[src/rtl/param_serial_tx_pkg.sv]
// param_serial_tx_pkg
//   Definitions shared by the serial transmitter and its frame counter:
//   - FSM state encoding (IDLE / SHIFT / DONE)
//   - a width helper for counters and indices that stays at least 1 bit wide
package param_serial_tx_pkg;

  typedef enum logic [1:0] {
    ST_IDLE  = 2'd0,
    ST_SHIFT = 2'd1,
    ST_DONE  = 2'd2
  } tx_state_e;

  // Index width needed to address n items; never narrower than one bit.
  function automatic int idx_w(input int n);
    return (n < 2) ? 1 : $clog2(n);
  endfunction

endpackage

[src/rtl/param_serial_tx_frame_counter.sv]
// tx_frame_counter
//   Bit counter (0..BPW-1) nested inside a word counter (0..N_WORDS-1).
//   The bit counter wraps to 0 and advances the word counter. The word counter
//   wraps to 0 after the last word, so it is back at 0 once a frame completes.
// Ports
//   clk, rst         clock, synchronous active-high reset
//   clr              synchronous clear of both counters
//   en               advance by one bit position
//   bit_cnt          current bit position within the word
//   word_cnt         current word index
//   bit_tc, word_tc  terminal count flags (bit_cnt==BPW-1, word_cnt==N_WORDS-1)
module tx_frame_counter
  import param_serial_tx_pkg::*;
#(
  parameter int BPW     = 4,
  parameter int N_WORDS = 4
) (
  input  logic                        clk,
  input  logic                        rst,
  input  logic                        clr,
  input  logic                        en,
  output logic [idx_w(BPW)-1:0]       bit_cnt,
  output logic [idx_w(N_WORDS)-1:0]   word_cnt,
  output logic                        bit_tc,
  output logic                        word_tc
);

  localparam int BW = idx_w(BPW);
  localparam int IW = idx_w(N_WORDS);

  // Terminal-count decode.
  always_comb begin
    bit_tc  = (bit_cnt == BW'(BPW - 1));
    word_tc = (word_cnt == IW'(N_WORDS - 1));
  end

  // Nested bit/word counter registers.
  always_ff @(posedge clk) begin
    if (rst || clr) begin
      bit_cnt  <= '0;
      word_cnt <= '0;
    end else if (en) begin
      if (bit_tc) begin
        bit_cnt  <= '0;
        word_cnt <= word_tc ? '0 : (word_cnt + IW'(1));
      end else begin
        bit_cnt  <= bit_cnt + BW'(1);
      end
    end
  end

endmodule

[src/rtl/param_serial_tx.sv]
// param_serial_tx
//   Parallel-to-serial transmitter. Holds N_WORDS words of WORD_W bits, each
//   loadable while idle. On start, it sends the whole frame on one serial line:
//   word 0 first, one bit per cycle, and an optional even-parity bit after each
//   word. The words are read through a bit/word index mux and are never shifted,
//   so another start resends the same contents.
// Ports
//   clk, rst   clock, synchronous active-high reset
//   din        packed words, word i = din[i*WORD_W +: WORD_W]
//   ld         per-word load enables, honoured only in IDLE
//   start      frame request, sampled only in IDLE
//   tx_data    serial bit (0 when tx_valid=0)
//   tx_valid   a frame bit is on tx_data this cycle
//   tx_last    last bit of the frame
//   word_idx   index of the word being sent (0 when not shifting)
//   busy       high in SHIFT and DONE
//   done       one-cycle pulse in the cycle after the last bit
module param_serial_tx
  import param_serial_tx_pkg::*;
#(
  parameter int WORD_W    = 4,
  parameter int N_WORDS   = 4,
  parameter int LSB_FIRST = 1,
  parameter int PARITY_EN = 0
) (
  input  logic                        clk,
  input  logic                        rst,
  input  logic [N_WORDS*WORD_W-1:0]   din,
  input  logic [N_WORDS-1:0]          ld,
  input  logic                        start,
  output logic                        tx_data,
  output logic                        tx_valid,
  output logic                        tx_last,
  output logic [idx_w(N_WORDS)-1:0]   word_idx,
  output logic                        busy,
  output logic                        done
);

  localparam int BPW = WORD_W + ((PARITY_EN != 0) ? 1 : 0);
  localparam int BW  = idx_w(BPW);
  localparam int IW  = idx_w(N_WORDS);
  localparam int PW  = idx_w(WORD_W);

  tx_state_e         state;
  tx_state_e         state_nxt;
  logic [WORD_W-1:0] words [N_WORDS];
  logic              cnt_clr;
  logic              cnt_en;
  logic [BW-1:0]     bit_cnt;
  logic [IW-1:0]     word_cnt;
  logic              bit_tc;
  logic              word_tc;
  logic [WORD_W-1:0] cur_word;
  logic [PW-1:0]     bit_pos;
  logic              bit_sel;

  // Even parity: the bit that makes the total number of ones even.
  function automatic logic even_parity(input logic [WORD_W-1:0] w);
    return ^w;
  endfunction

  tx_frame_counter #(
    .BPW     (BPW),
    .N_WORDS (N_WORDS)
  ) u_cnt (
    .clk      (clk),
    .rst      (rst),
    .clr      (cnt_clr),
    .en       (cnt_en),
    .bit_cnt  (bit_cnt),
    .word_cnt (word_cnt),
    .bit_tc   (bit_tc),
    .word_tc  (word_tc)
  );

  // FSM state register.
  always_ff @(posedge clk) begin
    if (rst) begin
      state <= ST_IDLE;
    end else begin
      state <= state_nxt;
    end
  end

  // FSM next-state and counter control. The counter is held clear in IDLE,
  // so the first SHIFT cycle starts at bit 0 of word 0.
  always_comb begin
    state_nxt = state;
    cnt_clr   = 1'b0;
    cnt_en    = 1'b0;
    case (state)
      ST_IDLE: begin
        cnt_clr = 1'b1;
        if (start) begin
          state_nxt = ST_SHIFT;
        end else begin
          state_nxt = ST_IDLE;
        end
      end
      ST_SHIFT: begin
        cnt_en = 1'b1;
        if (bit_tc && word_tc) begin
          state_nxt = ST_DONE;
        end else begin
          state_nxt = ST_SHIFT;
        end
      end
      ST_DONE: begin
        state_nxt = ST_IDLE;
      end
      default: begin
        state_nxt = ST_IDLE;
      end
    endcase
  end

  // Word registers: loads are honoured only while idle, so a frame sees stable data.
  always_ff @(posedge clk) begin
    if (rst) begin
      for (int i = 0; i < N_WORDS; i++) begin
        words[i] <= '0;
      end
    end else if (state == ST_IDLE) begin
      for (int i = 0; i < N_WORDS; i++) begin
        if (ld[i]) begin
          words[i] <= din[i*WORD_W +: WORD_W];
        end
      end
    end
  end

  // Bit select: parity occupies the slot after the data bits; otherwise a
  // data bit is chosen by position, in either order.
  always_comb begin
    cur_word = words[word_cnt];
    if (LSB_FIRST != 0) begin
      bit_pos = PW'(bit_cnt);
    end else begin
      bit_pos = PW'(WORD_W - 1) - PW'(bit_cnt);
    end
    if ((PARITY_EN != 0) && (bit_cnt == BW'(WORD_W))) begin
      bit_sel = even_parity(cur_word);
    end else begin
      bit_sel = cur_word[bit_pos];
    end
  end

  // Output decode from the registered state and counters.
  always_comb begin
    tx_valid = (state == ST_SHIFT);
    tx_data  = tx_valid & bit_sel;
    tx_last  = tx_valid & bit_tc & word_tc;
    word_idx = tx_valid ? word_cnt : '0;
    busy     = (state != ST_IDLE);
    done     = (state == ST_DONE);
  end

endmodule
[config.mk]
export PLATFORM = ihp-sg13g2
export DESIGN_NAME = param_serial_tx
export DESIGN_NICKNAME = d
export VERILOG_FILES = /design/src/rtl/param_serial_tx_pkg.sv /design/src/rtl/param_serial_tx_frame_counter.sv /design/src/rtl/param_serial_tx.sv
export SDC_FILE = /design/constraint.sdc
export NUM_CORES = 1
export LEC_CHECK = 0
export BUFFER_PORTS_ARGS = -buffer_cell sg13g2_buf_2
export CORE_AREA = 18 18 88 91
export CTS_CLUSTER_DIAMETER = 80
export DETAILED_ROUTE_END_ITERATION = 8
export DIE_AREA = 0 0 106 109
export GPL_ROUTABILITY_DRIVEN = 1
export PLACE_DENSITY = 0.79
export RECOVER_POWER = 25
export SLEW_MARGIN = 20
export SYNTH_ARGS = -nofsm -noshare
export SYNTH_HDL_FRONTEND = slang
export SYNTH_HIERARCHICAL = 1
export SYNTH_SLANG_ARGS = --single-unit
[constraint.sdc]
create_clock -name clk -period 2 [get_ports clk]
set_clock_uncertainty 0.05 [all_clocks]
set_input_delay 0.5 -clock clk [delete_from_list [all_inputs] [get_ports clk]]
set_output_delay 0.5 -clock clk [all_outputs]
set_load 0.01 [all_outputs]
==> run metrics <==
non-filler instance count after layout 178; Core ar. 5000 um^2; critical path class flop to output port; DP Area 2510 um^2; Slew Limit Headroom 92.7%; final core occ 51.7%; Tap Count 0; crit share post-route 89.0%; # nets final 201; Initial Utilization 42.0%; post-CTS setup buffers 0; DRC viols 0; Power Density 343 nW/um^2; io pins 30; Post-Syn Area 2100 um^2; largest net degree at the start of global routing 9; DR vias/cell 5.28; area grow syn2layout 23.0%; status finished clean; maxcap violations 0; share of cells above drive strength 1 19.1%; Clock Latency Late Sink 0.19 ns; worst endpoint required time 1.45 ns; max-fanout violation count 0; Hold Buf Count CTS 0; sequential-to-total area share from yosys stat 51.3%; Metal4 WL 31 um; fin area 2580 um^2; Crit Path Max Fanout 5; Hold WC Path Type flop to flop; DP HPWL 2.99 mm; initial antenna violation count 0; RD Place Congestion 0.530; Period minus WS final 1.78 ns; CTS HTree Levels 2; WL Metal3 1.51 mm; Worst Tran Pin Value 0.183 ns; Vias 940; Cells after DPL 171; vias in the first global route 1,046; Die ar. 11,600 um^2; IR drop worst, VDD 0.00576 V; Setup Viol. Count Final 0; Fmax 562 MHz; routed wire length 3.69 mm; final count of hold timing violations 0; first-pass GRT wire length 6.12 mm; input/output buffers 29; startpoint types flop; CTS tree built; largest family of logic cells by synthesized area simple AND/OR/NAND/NOR gates; cell with the most instances after synthesis dfrbpq_1; Synth area leaders dfrbpq_1 51%, mux2_1 7.8%, nand3_1 7.8%; Avg Inst Size Synth 18.0 um^2; Post-synth top cells 22 x dfrbpq_1, 21 x nand2_1, 18 x nand3_1, 16 x a21oi_1, 9 x mux2_1; PostCTS Resize Cnt 0; WL Metal2 2.15 mm; Mapped Cells 117; top-area cell type share of the netlist area 51.3%; prevailing post-synth register cell dfrbpq_1; total global-route track usage 4.81%; Die W 106 um; Routed Antenna Nets 0; root buf cell buf_4; gr ovfl total 0; post-synthesis simple-gate area fraction 22.6%; top sig layer Metal4; compound-cell area share of the yosys netlist 7.34%; multiplexer area fraction after synthesis 11.4%; TNS Setup 0 ns; RSZ-0062 raised after global routing false; Wirelength per Cell 20.8 um; Yosys top cell by area dfrbpq_1; Critical Path End Type output port; leakage 163 nW; fill count 289; Die Height 109 um; number of antenna diodes 0; XOR/XNOR Fraction of Synth Area 2.76%; row cnt 19; Synth cell types 21; DRT iter0 DRCs 23; clock tree buffer depth 2; DRT Pass-1 Iters 4; CTS clk-pin slew, worst paths 0.04 ns; Synth Warn # 4; clock sinks 22; #FFs+latches synth 22; CTS buffer count 5; Worst EP arrival 1.23 ns; final slew viol count 0
[power breakdown]
part           internal, mW  total, mW  switching, mW
combinational        0.0338     0.0729         0.0391
sequential            0.617      0.624        0.00728
clock                0.0951      0.190         0.0950
total                 0.746      0.887          0.141
[logic make-up after synthesis]
kind of cell / after synthesis
buf+inv: 6
compound gates: 17
mux: 11
simple gates: 55
flops: 22
other cells: 2
xor+xnor: 4
[registers in the layout (all words and copies together), names as in the netlist]
signal          flops
words              16
state               2
u_cnt/bit_cnt       2
u_cnt/word_cnt      2
[layout by cell type (no fill, tap or decap), drive strengths merged, types with 2 or more instances in the layout]
master / instances
inv: 3
xor2: 3
a21oi: 16
mux4: 2
buf: 44
nand2: 21
mux2: 9
tiehi: 22
nand3: 18
and2: 5
dfrbpq: 22
nor3: 5
nor2b: 3
[per-stage QoR]
stage | hold WS, ns | worst slack (ns) | power, mW
global placement | 0.244 | 0.459 | 0.700
finish | 0.248 | 0.220 | 0.887
floorplan | 0.219 | 0.554 | 0.674
detailed placement | 0.244 | 0.425 | 0.704
CTS | 0.257 | 0.209 | 0.894
global route | 0.268 | 0.121 | 0.925
[area by class of cell]
cell class / count / area [um^2] / area share, %
repair buffers: 39 / 334 / 12.9
clock buffers: 5 / 72.6 / 2.81
inverters: 1 / 5.44 / 0.211
multi-input cells: 87 / 924 / 35.7
tie cells: 22 / 160 / 6.18
clock inverters: 2 / 10.9 / 0.421
flip-flops and latches: 22 / 1080 / 41.7
[per-layer routing]
| layer | track usage (%) | up-vias |
|---|---|---|
| Metal5 | 0 | - |
| Metal4 | 0 | 0 |
| Metal3 | 6.79 | 6 |
| Metal2 | 13.1 | 408 |
| Metal1 | - | 526 |
[worst max-delay path, cell delays in order (launching register included)]
cell	delay (ns)
dfrbpq_1	0.22
buf_1	0.16
mux2_1	0.19
mux4_1	0.20
mux2_1	0.12
and2_1	0.08
buf_2	0.08
[final timing paths]
kind                                  startpoint          end  slack [ns]  depth (start not counted)
worst max register to register          state[0]  words[3][0]        0.87                          6
worst min register to register          state[1]     state[0]        0.25                          1
worst min-delay path                    state[1]     state[0]        0.25                          1
worst max-delay path            u_cnt/bit_cnt[0]      tx_data        0.22                          6
(Power assumes the default switching activity.)
